`config.mk`:
```
export PLATFORM = ihp-sg13g2
export DESIGN_NAME = riscv_mem_port_arbiter
export DESIGN_NICKNAME = d
export VERILOG_FILES = /design/src/rtl/riscv_pkg.sv /design/src/rtl/riscv_rr_arbiter2.sv /design/src/rtl/riscv_mem_port_arbiter.sv
export SDC_FILE = /design/constraint.sdc
export NUM_CORES = 1
export LEC_CHECK = 0
export BUFFER_PORTS_ARGS = -buffer_cell sg13g2_buf_2
export CAP_MARGIN = 10
export CORE_AREA = 20 20 234 237
export DETAILED_ROUTE_END_ITERATION = 8
export DIE_AREA = 0 0 254 257
export GPL_ROUTABILITY_DRIVEN = 0
export PLACE_DENSITY = 0.87
export SETUP_SLACK_MARGIN = 0.02
export SLEW_MARGIN = 10
export SYNTH_ARGS = -nofsm -noshare
export SYNTH_HDL_FRONTEND = slang
export SYNTH_SLANG_ARGS = --single-unit
```
`constraint.sdc`:
```
create_clock -name clk -period 0.94 [get_ports clk]
set_input_delay 0.188 -clock clk [delete_from_list [all_inputs] [get_ports clk]]
set_output_delay 0.188 -clock clk [all_outputs]
set_load 0.02 [all_outputs]
```
`src/rtl/riscv_pkg.sv`:
```
// Shared types for the memory-port arbiter: FSM states, grant encoding and
// the round-robin pick rule used by the two-input arbiter.
package riscv_pkg;

    typedef enum logic [1:0] {
        IDLE = 2'd0,
        REQ  = 2'd1,
        RSP  = 2'd2,
        DONE = 2'd3
    } mem_arb_state_t;

    typedef enum logic {
        GRANT_IF   = 1'b0,
        GRANT_DATA = 1'b1
    } mem_arb_grant_t;

    // Contention goes to whoever was not served last; otherwise the lone requester wins.
    function automatic mem_arb_grant_t rr_pick(input logic if_req, input logic data_req,
                                               input mem_arb_grant_t last);
        mem_arb_grant_t pick;
        if (if_req && data_req) begin
            if (last == GRANT_IF) begin
                pick = GRANT_DATA;
            end else begin
                pick = GRANT_IF;
            end
        end else if (if_req) begin
            pick = GRANT_IF;
        end else begin
            pick = GRANT_DATA;
        end
        return pick;
    endfunction

endpackage

```
`src/rtl/riscv_rr_arbiter2.sv`:
```
// Two-input round-robin arbiter. The last-served register only moves on the
// update strobe, so a grant stays fair across multi-cycle transactions.
module riscv_rr_arbiter2
    import riscv_pkg::*;
(
    input  logic           clk,
    input  logic           nreset,
    input  logic           req_if,
    input  logic           req_data,
    input  logic           update,
    input  mem_arb_grant_t served,
    output logic           grant_valid,
    output mem_arb_grant_t grant
);

    mem_arb_grant_t last_grant_r;

    // Combinational pick from the current requests and the last-served side.
    always_comb begin
        grant_valid = req_if | req_data;
        grant       = rr_pick(req_if, req_data, last_grant_r);
    end

    // Last-served register; resets to data so fetch wins the first contention.
    always_ff @(posedge clk or negedge nreset) begin
        if (!nreset) begin
            last_grant_r <= GRANT_DATA;
        end else if (update) begin
            last_grant_r <= served;
        end else begin
            last_grant_r <= last_grant_r;
        end
    end

endmodule

```
`src/rtl/riscv_mem_port_arbiter.sv`:
```
// Shares the single downstream memory port between instruction fetch and
// load/store, one transaction at a time, sequenced IDLE -> REQ -> RSP -> DONE.
module riscv_mem_port_arbiter
    import riscv_pkg::*;
#(
    parameter int ADDR_WIDTH  = 64,
    parameter int DATA_WIDTH  = 64,
    parameter int INSTR_WIDTH = 32,
    parameter int STRB_WIDTH  = DATA_WIDTH / 8
) (
    input  logic                   clk,
    input  logic                   nreset,
    input  logic                   enable,
    input  logic                   i_if_req,
    input  logic [ADDR_WIDTH-1:0]  i_if_addr,
    input  logic                   i_if_flush,
    output logic                   o_if_valid,
    output logic [INSTR_WIDTH-1:0] o_if_instr,
    input  logic [ADDR_WIDTH-1:0]  i_d_addr,
    input  logic                   i_d_wr_valid,
    input  logic [DATA_WIDTH-1:0]  i_d_wr_data,
    input  logic [STRB_WIDTH-1:0]  i_d_wr_strb,
    output logic                   o_d_wr_ready,
    input  logic                   i_d_rd_ready,
    output logic                   o_d_rd_valid,
    output logic [DATA_WIDTH-1:0]  o_d_rd_data,
    output logic                   o_d_err,
    output logic                   o_req_valid,
    output logic                   o_req_write,
    output logic [ADDR_WIDTH-1:0]  o_req_addr,
    output logic [DATA_WIDTH-1:0]  o_req_wdata,
    output logic [STRB_WIDTH-1:0]  o_req_strb,
    input  logic                   i_req_ready,
    input  logic                   i_rsp_valid,
    input  logic [DATA_WIDTH-1:0]  i_rsp_data,
    input  logic                   i_rsp_err,
    output logic                   o_rsp_ready,
    output logic                   o_busy
);

    mem_arb_state_t         state_r;
    mem_arb_grant_t         gnt_r;
    mem_arb_grant_t         pick_s;
    logic                   pick_valid_s;
    logic                   data_req_s;
    logic                   arb_update_s;
    logic                   flush_hit_s;
    logic                   drop_fetch_r;
    logic [INSTR_WIDTH-1:0] instr_sel_s;

    // Request summary, arbiter update strobe and flush qualification.
    always_comb begin
        data_req_s   = i_d_wr_valid | i_d_rd_ready;
        arb_update_s = (state_r == DONE);
        flush_hit_s  = (gnt_r == GRANT_IF) && i_if_flush;
    end

    riscv_rr_arbiter2 u_rr (
        .clk         (clk),
        .nreset      (nreset),
        .req_if      (i_if_req),
        .req_data    (data_req_s),
        .update      (arb_update_s),
        .served      (gnt_r),
        .grant_valid (pick_valid_s),
        .grant       (pick_s)
    );

    // A 64-bit beat carries two instructions; address bit 2 picks the upper word.
    always_comb begin
        if ((DATA_WIDTH == 64) && o_req_addr[2]) begin
            instr_sel_s = INSTR_WIDTH'(i_rsp_data >> 32'd32);
        end else begin
            instr_sel_s = INSTR_WIDTH'(i_rsp_data);
        end
    end

    assign o_req_valid = (state_r == REQ);
    assign o_rsp_ready = (state_r == RSP);
    assign o_busy      = (state_r != IDLE);

    // Transaction FSM with field latches, response latches and completion pulses.
    always_ff @(posedge clk or negedge nreset) begin
        if (!nreset) begin
            state_r      <= IDLE;
            gnt_r        <= GRANT_IF;
            drop_fetch_r <= 1'b0;
            o_req_write  <= 1'b0;
            o_req_addr   <= '0;
            o_req_wdata  <= '0;
            o_req_strb   <= '0;
            o_if_valid   <= 1'b0;
            o_if_instr   <= '0;
            o_d_wr_ready <= 1'b0;
            o_d_rd_valid <= 1'b0;
            o_d_rd_data  <= '0;
            o_d_err      <= 1'b0;
        end else begin
            case (state_r)
                IDLE: begin
                    if (enable && pick_valid_s) begin
                        gnt_r   <= pick_s;
                        state_r <= REQ;
                        if (pick_s == GRANT_IF) begin
                            o_req_write <= 1'b0;
                            o_req_addr  <= i_if_addr;
                            o_req_wdata <= '0;
                            o_req_strb  <= '0;
                        end else begin
                            // Store outranks load when both are held on the data side.
                            o_req_write <= i_d_wr_valid;
                            o_req_addr  <= i_d_addr;
                            o_req_wdata <= i_d_wr_valid ? i_d_wr_data : '0;
                            o_req_strb  <= i_d_wr_valid ? i_d_wr_strb : '0;
                        end
                    end else begin
                        state_r <= IDLE;
                    end
                end
                REQ: begin
                    if (flush_hit_s) begin
                        drop_fetch_r <= 1'b1;
                    end else begin
                        drop_fetch_r <= drop_fetch_r;
                    end
                    if (i_req_ready) begin
                        state_r <= RSP;
                    end else begin
                        state_r <= REQ;
                    end
                end
                RSP: begin
                    if (flush_hit_s) begin
                        drop_fetch_r <= 1'b1;
                    end else begin
                        drop_fetch_r <= drop_fetch_r;
                    end
                    if (i_rsp_valid) begin
                        state_r <= DONE;
                        if (gnt_r == GRANT_IF) begin
                            // Fetch errors are swallowed; a flushed fetch completes silently.
                            o_if_valid <= ~(drop_fetch_r | flush_hit_s);
                            o_if_instr <= instr_sel_s;
                        end else begin
                            o_d_wr_ready <= o_req_write;
                            o_d_rd_valid <= ~o_req_write;
                            o_d_err      <= i_rsp_err;
                            if (!o_req_write) begin
                                o_d_rd_data <= i_rsp_data;
                            end else begin
                                o_d_rd_data <= o_d_rd_data;
                            end
                        end
                    end else begin
                        state_r <= RSP;
                    end
                end
                DONE: begin
                    o_if_valid   <= 1'b0;
                    o_d_wr_ready <= 1'b0;
                    o_d_rd_valid <= 1'b0;
                    o_d_err      <= 1'b0;
                    drop_fetch_r <= 1'b0;
                    state_r      <= IDLE;
                end
                default: begin
                    state_r <= IDLE;
                end
            endcase
        end
    end

endmodule

```
==> Word level (Yosys, flattened, before mapping) <==
Index checks and enable logic that the tools add are counted.
{ "op_classes": {"add_sub_neg": 0, "mul": 0, "n_div": 0, "order_cmp": 0, "n_eq_ne": 7, "shift": 0, "n_mux": 28, "bitwise": 6, "n_reduce_logical": 14} }
{ "ops": {"columns": ["operator", "count"], "rows": [
  ["$mux W64", 3],
  ["$mux W32", 1],
  ["$mux W8", 2],
  ["$mux W1", 15],
  ["$pmux W1 S2", 5],
  ["$reduce_and A3 Y1", 3],
  ["$pmux W2 S4", 1],
  ["$reduce_bool A2 Y1", 3],
  ["$eq A2 B2 Y1 const B", 2],
  ["$ne A2 B1 Y1 const B", 2],
  ["$ne A2 B2 Y1 const B", 2],
  ["$reduce_and A2 Y1", 2],
  ["$reduce_and A4 Y1", 1],
  ["$logic_and A1 B1 Y1", 3],
  ["$not A1 Y1", 3],
  ["$or A1 B1 Y1", 3],
  ["$eq A2 B1 Y1 const B", 1],
  ["$logic_not A2 Y1", 1],
  ["$mux W2", 1],
  ["$reduce_or A2 Y1", 1]
]} }
{ "totals": {"register_bits": 242, "latchBits": 0, "mem_bits_rw": 0, "rom_bits": 0, "input_bits": 274, "n_memories": 0} }

==> Logic depth before layout (Yosys ltp) <==
Gate-level depths: netlist of the first run.
{ "depth": {"depth_word": 7, "mapped_depth": 8, "mapped_depth_nobuf": 4} }

==> By module <==
Synthesis of the first run repeated with hierarchy kept, for this count alone.
{ "hier_totals": {"hier_cells": 818, "area_unflattened_um2": 19539.2} }
{ "modules_own_cells": {"columns": ["mod", "n_inst", "cells_per_inst", "area_per_inst_um2"], "rows": [
  ["riscv_mem_port_arbiter", 1, 812, 19441.3],
  ["riscv_rr_arbiter2", 1, 6, 98.0]
]} }

==> Least setup slack after synthesis of the first run <==
Ideal clock, no wire load.
{ "synth_path": {"path_type": "register -> register", "startpoint": "register state_r[0]", "endpoint": "register o_req_addr[10]", "setup_ps": 128, "arrival_ps": 921, "t_required_ps": 812, "setup_slack_ps": -109, "stages_incl_launch_ff": 8, "path_buffers": 4, "cell_sequence": "dfrbpq_1 buf_8 or2_1 or3_1 buf_8 buf_16 buf_8 o21ai_1"} }
{ "synth_between": {"elab_chain_len": 2} }
{ "synth_rtl": {"columns": ["element", "line_no", "text"], "rows": [
  ["start: declaration", "riscv_mem_port_arbiter.sv:41", "mem_arb_state_t state_r;"],
  ["start signal: assignment", "riscv_mem_port_arbiter.sv:85", "state_r <= IDLE;"],
  ["start signal: assignment", "riscv_mem_port_arbiter.sv:103", "state_r <= REQ;"],
  ["start signal: assignment", "riscv_mem_port_arbiter.sv:117", "state_r <= IDLE;"],
  ["$logic_not A2 Y1", "riscv_mem_port_arbiter.sv:99", "case (state_r)"],
  ["$reduce_and A2 Y1 (no source line)", null, null],
  ["end signal: assignment", "riscv_mem_port_arbiter.sv:106", "o_req_addr <= i_if_addr;"],
  ["end signal: assignment", "riscv_mem_port_arbiter.sv:112", "o_req_addr <= i_d_addr;"],
  ["end: declaration", "riscv_mem_port_arbiter.sv:30", "output logic [ADDR_WIDTH-1:0] o_req_addr,"]
]} }
Every way passes these cells.
A chain may end at the register's enable or synchronous reset.

==> Worst setup path after layout of the first run <==
{ "layout_path": {"startpoint": "register u_rr.last_grant_r", "endpoint": "register o_req_addr[61]"} }
{ "layout_between": {"elab_chain_len": 3} }
{ "layout_rtl": {"columns": ["element", "line_no", "text"], "rows": [
  ["start: declaration", "riscv_rr_arbiter2.sv:16", "mem_arb_grant_t last_grant_r;"],
  ["start signal: assignment", "riscv_rr_arbiter2.sv:29", "last_grant_r <= served;"],
  ["start signal: assignment", "riscv_rr_arbiter2.sv:31", "last_grant_r <= last_grant_r;"],
  ["$mux W1", "riscv_pkg.sv:22", "if (last == GRANT_IF) begin"],
  ["$mux W1", "riscv_pkg.sv:21", "if (if_req && data_req) begin"],
  ["$mux W64", "riscv_mem_port_arbiter.sv:104", "if (pick_s == GRANT_IF) begin"]
]} }
Every way passes these cells.

==> results of run 1 <==
-- routing by layer --
| metal | GRT usage [%] | wire length (um) | up-vias |
|---|---|---|---|
| Metal2 | 31.1 | 34300 | 5532 |
| Metal5 | 0 | 47 | - |
| Metal1 | - | - | 5238 |
| Metal3 | 19.6 | 29300 | 564 |
| Metal4 | 0.659 | 3930 | 8 |
-- timing repair --
action / in CTS / in global routing
endpoints found under the setup margin: 241 / 242
gates resized for setup: 214 / 111
pin swaps: 52 / 70
setup buffers: 22 / 12
-- cell families (layout without fill, tap and decap cells) --
kind of cell,Yosys count,count (layout)
simple gates,360,360
flops,242,242
buf+inv,90,841
mux,66,66
compound gates,278,278
-- area by class of cell --
type,count,area share (%)
flip-flops and latches,242,37.7
repair buffers,793,33.9
multi-input cells,704,22.8
clock buffers,42,5.44
inverters,6,0.115
-- layout by cell type (no fill, tap or decap), types with 41 or more instances in the layout --
cell type    n
buf_16      98
a21oi_1     41
mux2_1      66
nand2_1    163
a22oi_1     65
and2_1      64
dfrbpq_1   238
buf_2      548
o21ai_1    142
nand2_2     54
buf_1       82
buf_8       89
-- flip-flops by register name, indices dropped and copies added, names as in the netlist --
| name | flops |
|---|---|
| o_d_rd_data | 64 |
| o_req_addr | 64 |
| o_req_wdata | 64 |
| o_if_instr | 32 |
| o_req_strb | 8 |
| state_r | 2 |
| drop_fetch_r | 1 |
| gnt_r | 1 |
| o_d_err | 1 |
| o_d_rd_valid | 1 |
| o_d_wr_ready | 1 |
| o_if_valid | 1 |
| o_req_write | 1 |
| u_rr.last_grant_r | 1 |
-- how the worst min path moves through the flow --
stage                          from               to  slack [ps]  cells after the start
finish              i_d_wr_data[39]  o_req_wdata[39]          70                      3
CTS                  i_d_wr_data[9]   o_req_wdata[9]          50                      3
floorplan              drop_fetch_r     drop_fetch_r         260                      2
global route         i_d_wr_data[9]   o_req_wdata[9]          40                      3
detailed placement   o_req_addr[16]   o_req_addr[16]         270                      2
global placement    o_req_wdata[60]  o_req_wdata[60]         270                      2
-- worst max-delay path: cells and delay by family (launching register included) --
| kind | cells | cell delay (ps) |
|---|---|---|
| buffers and inverters | 3 | 290 |
| AND/OR/NAND/NOR | 1 | 130 |
| flip-flops | 1 | 190 |
| AO/OA/AOI/OAI | 3 | 380 |
-- power groups by stage --
stage / Clock [mW] / Sequential (mW) / Combinational [mW]
final: 8.94 / 22.5 / 18.6
after global routing: 9.32 / 22.8 / 19.5
after CTS: 8.90 / 22.4 / 16.8
after detailed placement: 0 / 22.3 / 14.5
after global placement: 0 / 22.1 / 14.0
after floorplan: 0 / 24.5 / 5.22
==> reports/qor.csv, run 1 <==
stage,metric,value,unit
drt,Residual DRC,0,
critical_path,Worst Setup Path Type,register to register,
critical_path,Worst path max stage delay,190,ps
synthesis,main combinational cell family by area after synthesis,simple AND/OR/NAND/NOR gates,
critical_path,startpoint types,register,
synthesis,synthesized area,19900,um2
global_route,vias in the first global route,11200,
cells_and_area,Reg area,11900,um2
critical_path,R2R cell count,7,
sta,final-report max-slew violation count,0,
power,static leakage,1250,nW
cells_and_area,layout cell share with drive strength beyond 1,49.2,%
sta,final worst slack,-191,ps
synthesis,ys flop type,dfrbpq_1,
critical_path,Critical Path End Type,register,
synthesis,register area share after synthesis,59.6,%
cells_and_area,Final Core Density,69.5,%
critical_path,crit path cell chain,"o21ai_1, nand2_2, buf_8, buf_16, buf_8, a22oi_1, o21ai_1",
power,power per cell area,1590,nW/um2
sta,Min Hold Slack,74.6,ps
synthesis,post-synthesis mux area share,6.02,%
cells_and_area,fill count,1765,
drt,vias,11300,
cts,root buf cell,buf_8,
sta,slew margin rel.,90.4,%
drt,final WL,67500,um
drt,Vias/cell,6.35,
power,Net Switching,14.7,mW
synthesis,Compound-Gate Fraction of Synth Area,13.3,%
floorplanning,# IOs,514,
power,Internal,35.3,mW
synthesis,simple-gate share of the synthesized area,14.2,%
critical_path,r2r setup slk,-190,ps
sta,Max Freq,884,MHz
sta,Final Skew,14.4,ps
synthesis,Commonest cells post-synth,"dfrbpq_1, nand2_1, o21ai_1, a21oi_1, mux2_1",
drt,DRT antenna net count,0,
sta,pins over their fanout limit,0,
cells_and_area,Layout area overhead,58.0,%
critical_path,Worst EP required,1080,ps
critical_path,worst path arrival time,1270,ps
cells_and_area,area of the multi-input gates,7160,um2
sta,Final Hold Vio Count,0,
cts,TritonCTS clock tree,done,
global_route,GRT Total Usage,12.5,%
synthesis,Post-Synthesis Cells,1036,
placement,placed cell areas,26500,um2
drt,Pre-antenna DRT Iters,5,
sta,setup TNS,-28660,ps
synthesis,YS warnings,1,
global_route,antenna violations before repair,0,
synthesis,Yosys top cell by area,dfrbpq_1,
synthesis,post-synth net total,1310,
global_route,first-pass GRT wire length,92000,um
cts,clk slew on worst S/H paths,30,ps
floorplanning,Core ar.,45200,um2
cells_and_area,post-route cell area,31400,um2
critical_path,worst r2r dst,o_req_addr[61],
placement,number of port buffers,513,
global_route,total congestion overflow,0,
global_route,largest net degree at the start of global routing,9,
floorplanning,Die X,254,um
sta,final setup fails,238,
min_path,HP Class,input pin to register,
cts,Worst-Skew Late Latency,290,ps
sta,Slew @ Worst Pin,241,ps
drt,WL/cell,37.8,um
placement,DP Cell Count,1714,
critical_path,worst setup path end,o_req_addr[61],
sta,RSZ-0062 raised after global routing,yes,
cts,clock buffer depth,3,
power,clock network power share,17.9,%
synthesis,"FF+latch count, synth",242,
synthesis,"count leader, synth",dfrbpq_1,
floorplanning,Core Rows,56,
cells_and_area,ant diodes,0,
cts,Num CTS Buffers,40,
power,register share of total power,45.1,%
critical_path,Worst Path Max Fanout,7,
synthesis,post-synth top area share,59.6,%
placement,dpl hpwl,48800,um
placement,pre-CTS setup slack,-642,ps
floorplanning,Die Y,257,um
floorplanning,Initial Util,44.0,%
critical_path,"slowest stage cell, crit path",dfrbpq_2,
floorplanning,Tap Cells,0,
synthesis,Synth cell types,22,
power,Sw Share,29.4,%
critical_path,Critical path origin,u_rr.last_grant_r,
job,maxcap violations,0,
power,Comb pwr share,37.1,%
synthesis,Mean Syn Cell Area,19.2,um2
synthesis,post-synthesis xor/xnor area fraction,0,%
drt,DRT iter0 DRCs,748,
critical_path,worst r2r src,u_rr.last_grant_r,
run_status,status,"finished, violations left",
floorplanning,Die ar.,65300,um2
cells_and_area,nets@finish,2061,
synthesis,largest cells by area after synthesis,"dfrbpq_1, nand2_1, o21ai_1, mux2_1, buf_8",
cts,Post-CTS Hold Buffers,0,
cts,Sink Count,242,
power,worst vdd rail ir drop,26.8,mV
power,Final Power,50.0,mW
sta,crit share post-route,120,%
cts,H-tree levels,3,
run_status,failing checks,negative setup slack,
cells_and_area,fin cells,1787,
sta,Final Critical Period,1130,ps
No activity file was read; power rests on OpenSTA's default activity.
==> run 2, diff against run 1 <==
--- a/config.mk
+++ b/config.mk
@@ -7,11 +7,11 @@
 export LEC_CHECK = 0
 export BUFFER_PORTS_ARGS = -buffer_cell sg13g2_buf_2
 export CAP_MARGIN = 10
-export CORE_AREA = 20 20 234 237
+export CORE_AREA = 20 20 245 248
 export DETAILED_ROUTE_END_ITERATION = 8
-export DIE_AREA = 0 0 254 257
+export DIE_AREA = 0 0 265 268
 export GPL_ROUTABILITY_DRIVEN = 0
-export PLACE_DENSITY = 0.87
+export PLACE_DENSITY = 0.81
 export SETUP_SLACK_MARGIN = 0.02
 export SLEW_MARGIN = 10
 export SYNTH_ARGS = -nofsm -noshare
==> reports/qor.csv, run 2 (synthesis gave the netlist of run 1 again) <==
stage,metric,value,unit,change
min_path,hold_sp,i_d_wr_data[20],,
drt,vias,10900,,-3.5%
global_route,first-pass GRT wire length,87600,um,-4.8%
critical_path,Critical Path End Type,register,,
global_route,vias in the first global route,10800,,-4.1%
drt,Pre-antenna DRT Iters,5,,unchanged
power,register share of total power,46.2,%,+1.1 points
critical_path,worst path arrival time,1310,ps,+40 ps
sta,Slew @ Worst Pin,266,ps,+24.3 ps
min_path,HP Class,input pin to register,,
critical_path,startpoint types,register,,
critical_path,Worst path max stage delay,200,ps,about the same
sta,slew margin rel.,89.4,%,-0.97 points
global_route,largest net degree at the start of global routing,9,,unchanged
floorplanning,Initial Util,39.7,%,-4.3 points
critical_path,Worst Setup Path Type,register to register,,
sta,RSZ-0062 raised after global routing,yes,,
critical_path,CP Buf/Inv Count,4,,+1
cells_and_area,largest registers,"o_d_rd_data: 64 flops, o_req_addr: 64 flops, o_req_wdata: 64 flops",,
cells_and_area,"most common cell after layout, fill and taps aside",buf_2,,
cts,root buf cell,buf_8,,
drt,DRT iter0 DRCs,689,,-7.9%
floorplanning,Core ar.,50100,um2,+11%
cells_and_area,layout cell share with drive strength beyond 1,47.2,%,-1.9 points
power,Internal,34.4,mW,-2.7%
floorplanning,Die Y,268,um,+4.3%
critical_path,"slowest stage cell, crit path",or3_1,,
cells_and_area,fill count,2288,,+30%
cts,clock buffer depth,3,,unchanged
job,maxcap violations,0,,unchanged
placement,number of port buffers,513,,unchanged
cts,Num CTS Buffers,40,,unchanged
sta,Max Freq,861,MHz,-2.6%
drt,final WL,64700,um,-4.2%
floorplanning,# IOs,514,,unchanged
power,worst vdd rail ir drop,33.8,mV,+26%
cts,Worst-Skew Late Latency,290,ps,about the same
min_path,Hold Path End,o_req_wdata[20],,
sta,crit share post-route,124,%,+3.2 points
sta,Final Skew,12.4,ps,-1.98 ps
cells_and_area,nets@finish,2052,,-0.44%
floorplanning,Die X,265,um,+4.3%
cts,H-tree levels,3,,unchanged
cells_and_area,most frequent cells in the layout,"buf_2, dfrbpq_1, nand2_1, o21ai_1, buf_1",,
power,Final Power,48.6,mW,-2.9%
placement,placed cell areas,26300,um2,-0.97%
critical_path,worst r2r dst,o_req_wdata[25],,
floorplanning,Die ar.,71000,um2,+8.8%
critical_path,crit path cell chain,"or2_1, or3_1, buf_2, buf_8, buf_16, buf_4, o21ai_1",,
floorplanning,Core Rows,59,,+5.4%
drt,DRT antenna net count,0,,unchanged
critical_path,R2R cell count,7,,unchanged
power,Net Switching,14.2,mW,-3.4%
critical_path,CP top delay family,buffers and inverters,,
drt,Vias/cell,6.15,,-3.0%
critical_path,r2r setup slk,-220,ps,-30 ps
floorplanning,Tap Cells,0,,unchanged
sta,Final Critical Period,1160,ps,+30.4 ps
drt,Residual DRC,0,,unchanged
cts,TritonCTS clock tree,done,,
sta,final setup fails,238,,unchanged
power,Comb pwr share,35.5,%,-1.6 points
power,Sw Share,29.2,%,-0.16 points
run_status,failing checks,negative setup slack,,
placement,dpl hpwl,49400,um,+1.2%
global_route,antenna violations before repair,0,,unchanged
power,clock network power share,18.3,%,+0.4 points
cts,clk slew on worst S/H paths,30,ps,about the same
sta,final worst slack,-221,ps,-30.4 ps
sta,final-report max-slew violation count,0,,unchanged
critical_path,worst r2r src,state_r[0],,
power,power per cell area,1590,nW/um2,about the same
sta,Min Hold Slack,65.1,ps,-9.45 ps
global_route,GRT Total Usage,11.0,%,-1.5 points
cells_and_area,Layout area overhead,53.5,%,
sta,setup TNS,-31360,ps,-2700 ps
power,static leakage,1580,nW,+26%
sta,pins over their fanout limit,0,,unchanged
cells_and_area,ant diodes,0,,unchanged
run_status,status,"finished, violations left",,
sta,Final Hold Vio Count,0,,unchanged
min_path,worst hold stages,3,,unchanged
cells_and_area,post-route cell area,30500,um2,-2.8%
drt,WL/cell,36.4,um,-3.7%
critical_path,Worst Path Max Fanout,8,,+1
global_route,total congestion overflow,0,,unchanged
cts,Sink Count,242,,unchanged
critical_path,Worst EP required,1090,ps,about the same
run 2: cell type report:
class | count | area [um2] | area share (%)
Timing Repair Buffer | 784 | 9880 | 32.3
Sequential cell | 242 | 11900 | 38.8
Multi-Input combinational cell | 704 | 7060 | 23.1
Clock buffer | 42 | 1710 | 5.60
Inverter | 6 | 34.5 | 0.113
run 2: what timing repair did:
item | 4_1_cts | 5_1_grt
setup buffers | 17 | 18
pin swaps | 34 | 27
hold buffers | 0 | 0
setup endpoints to repair | 239 | 240
gates resized for setup | 136 | 134
run 2: power by group through the flow:
stage / sequential [mW] / clock, mW / combinational [mW]
finish: 22.5 / 8.89 / 17.2
global placement: 22.1 / 0 / 13.9
detailed placement: 22.3 / 0 / 14.3
global route: 22.8 / 9.29 / 18.2
CTS: 22.3 / 8.91 / 15.8
floorplan: 24.5 / 0 / 5.22
run 2: metal layers:
metal   wire length [um]  GRT usage (%)
Metal5                40              0
Metal2             33300           26.9
Metal4              2990          0.300
Metal3             28300           17.5
run 2: per-stage QoR:
step / std cells / setup slack [ps] / util (%)
finish: 1778 / -221 / 61.0
global route: 1778 / -298 / 61.0
CTS: 1765 / -212 / 58.6
detailed placement: 1708 / -412 / 52.4
global placement: 1699 / -270 / 52.3
floorplan: 1036 / -109 / -
run 2: worst max-delay path by stage:
stage	startpoint	endpoint	slack, ps	cells past startpoint
2_1_floorplan	state_r[0]	o_req_addr[10]	-110	7
3_3_place_gp	i_d_wr_valid	o_req_addr[17]	-270	8
3_5_place_dp	i_d_wr_valid	o_req_wdata[29]	-410	9
4_1_cts	state_r[0]	o_rsp_ready	-210	6
5_1_grt	state_r[0]	o_req_wdata[33]	-300	7
6_report	state_r[0]	o_req_wdata[25]	-220	7
run 2: worst register-to-register path, stage delays in order, from the launching register on:
cell and delay, ps:
dfrbpq_2 180, or2_1 140, or3_1 200, buf_2 120, buf_8 90, buf_16 70
buf_4 90, o21ai_1 120
==> run 3, diff against run 2 <==
--- a/config.mk
+++ b/config.mk
@@ -12,6 +12,7 @@
 export DIE_AREA = 0 0 265 268
 export GPL_ROUTABILITY_DRIVEN = 0
 export PLACE_DENSITY = 0.81
+export REMOVE_ABC_BUFFERS = 1
 export SETUP_SLACK_MARGIN = 0.02
 export SLEW_MARGIN = 10
 export SYNTH_ARGS = -nofsm -noshare
==> reports/qor.csv, run 3 (synthesis gave the netlist of run 1 again) <==
stage,metric,value,unit,change
cells_and_area,"most common cell after layout, fill and taps aside",buf_2,,
drt,WL/cell,36.5,um,+0.38%
drt,Vias/cell,6.06,,-1.6%
floorplanning,Core ar.,50100,um2,unchanged
sta,slew margin rel.,93.4,%,+4.0 points
critical_path,worst path arrival time,1350,ps,+40 ps
sta,crit share post-route,127,%,+3.5 points
critical_path,Worst EP required,1100,ps,about the same
power,clock network power share,17.9,%,-0.4 points
power,Net Switching,14.6,mW,+2.5%
floorplanning,Initial Util,39.7,%,unchanged
critical_path,worst r2r dst,o_d_rd_data[54],,
cts,TritonCTS clock tree,done,,
cells_and_area,fill count,2216,,-3.1%
min_path,hold_sp,i_d_wr_data[21],,
sta,Final Skew,12.3,ps,-0.142 ps
job,maxcap violations,0,,unchanged
critical_path,r2r setup slk,-250,ps,-30 ps
cts,Worst-Skew Late Latency,290,ps,about the same
min_path,Hold Path End,o_req_wdata[21],,
sta,final worst slack,-254,ps,-33.3 ps
sta,final setup fails,237,,-0.42%
critical_path,Worst Path Max Fanout,8,,unchanged
global_route,antenna violations before repair,0,,unchanged
cts,root buf cell,buf_8,,
cts,H-tree levels,3,,unchanged
sta,Slew @ Worst Pin,165,ps,-101 ps
cts,Num CTS Buffers,40,,unchanged
power,static leakage,1540,nW,-2.7%
placement,dpl hpwl,49500,um,+0.34%
cts,Sink Count,242,,unchanged
cells_and_area,nets@finish,2084,,+1.6%
power,power per cell area,1580,nW/um2,-0.60%
drt,final WL,66100,um,+2.2%
cells_and_area,ant diodes,0,,unchanged
sta,pins over their fanout limit,0,,unchanged
drt,Residual DRC,0,,unchanged
drt,DRT iter0 DRCs,603,,-12%
critical_path,Worst Setup Path Type,register to register,,
sta,Max Freq,837,MHz,-2.8%
sta,Final Hold Vio Count,0,,unchanged
power,Sw Share,29.1,%,-0.12 points
floorplanning,Tap Cells,0,,unchanged
cells_and_area,Final Core Density,63.1,%,+2.1 points
sta,final-report max-slew violation count,0,,unchanged
sta,setup TNS,-38620,ps,-7270 ps
global_route,total congestion overflow,0,,unchanged
global_route,first-pass GRT wire length,91400,um,+4.4%
cts,clock buffer depth,3,,unchanged
floorplanning,Core Rows,59,,unchanged
power,Final Power,50.0,mW,+2.9%
global_route,largest net degree at the start of global routing,9,,unchanged
floorplanning,Die Y,268,um,unchanged
run_status,status,"finished, violations left",,
cts,clk slew on worst S/H paths,30,ps,about the same
power,worst vdd rail ir drop,46.4,mV,+37%
cells_and_area,layout cell share with drive strength beyond 1,48.6,%,+1.4 points
floorplanning,# IOs,514,,unchanged
drt,Pre-antenna DRT Iters,5,,unchanged
sta,RSZ-0062 raised after global routing,yes,,
critical_path,R2R cell count,8,,+1
drt,DRT antenna net count,0,,unchanged
drt,vias,11000,,+0.17%
power,Internal,35.5,mW,+3.1%
cells_and_area,most frequent cells in the layout,"buf_2, dfrbpq_1, nand2_1, o21ai_1, buf_16",,
critical_path,Critical Path End Type,register,,
critical_path,startpoint types,register,,
power,register share of total power,45.2,%,-1.0 points
sta,Final Critical Period,1190,ps,+33.3 ps
cells_and_area,Layout area overhead,58.9,%,
global_route,vias in the first global route,10900,,+1.3%
min_path,HP Class,input pin to register,,
floorplanning,Die X,265,um,unchanged
floorplanning,Die ar.,71000,um2,unchanged
min_path,worst hold stages,3,,unchanged
placement,number of port buffers,513,,unchanged
global_route,GRT Total Usage,11.4,%,+0.49 points
critical_path,worst r2r src,state_r[0],,
run_status,failing checks,negative setup slack,,
power,Comb pwr share,37.0,%,+1.5 points
cells_and_area,largest registers,"o_d_rd_data: 64 flops, o_req_addr: 64 flops, o_req_wdata: 64 flops",,
-- run 3: routing by layer --
metal / wire, um / global-route usage [%] / vias to the layer above
Metal4: 2540 / 0.222 / 16
Metal3: 29800 / 18.5 / 425
Metal1: - / - / 5298
Metal2: 33700 / 28.0 / 5222
Metal5: 119 / 0 / -
-- run 3: worst max path at each step --
| stage | end | start | slack [ps] | cells past startpoint |
|---|---|---|---|---|
| after CTS | o_req_wdata[3] | state_r[0] | -200 | 7 |
| after floorplan | o_req_addr[0] | i_d_wr_valid | -2840 | 4 |
| after global placement | o_req_wdata[48] | i_if_req | -220 | 8 |
| after global routing | o_req_strb[7] | state_r[1] | -320 | 7 |
| final | o_d_rd_data[54] | state_r[0] | -250 | 8 |
| after detailed placement | o_req_wdata[3] | i_if_req | -480 | 10 |
-- run 3: power groups by stage --
stage          logic, mW  registers, mW  clock network, mW
3_5_place_dp        14.7           22.3                  0
5_1_grt             19.5           22.9               9.36
3_3_place_gp        14.3           22.2                  0
2_1_floorplan       3.54           23.4                  0
6_report            18.5           22.6               8.94
4_1_cts             17.1           22.4               8.90
-- run 3: through the flow --
step / hold WS [ps] / cell area (um2) / setup slack (ps) / std cells
after floorplan: 262 / 18600 / -2840 / 952
after global placement: 271 / 26700 / -222 / 1718
after detailed placement: 274 / 26700 / -478 / 1725
after CTS: 45.9 / 30600 / -201 / 1792
after global routing: 35.7 / 31600 / -317 / 1810
final: 68.1 / 31600 / -254 / 1810
-- run 3: worst max-delay path, stage by stage (launching register included) --
cell      delay (ps)
dfrbpq_2         180
buf_2             70
nand2b_1         100
buf_2            110
nor3_2           100
buf_8            130
buf_16            90
buf_16            80
mux2_1           180
-- run 3: area by class of cell --
type	count	area, um2	share of cell area, %
inverters	6	45.4	0.143
clock buffers	42	1710	5.41
repair buffers	816	10900	34.5
multi-input cells	704	7110	22.5
flip-flops and latches	242	11900	37.5
-- run 3: what timing repair did --
action                     4_1_cts  5_1_grt
gates resized for setup        207      119
setup endpoints to repair      240      239
setup buffers                   30       30
pin swaps                       81       35
hold buffers                     0        0
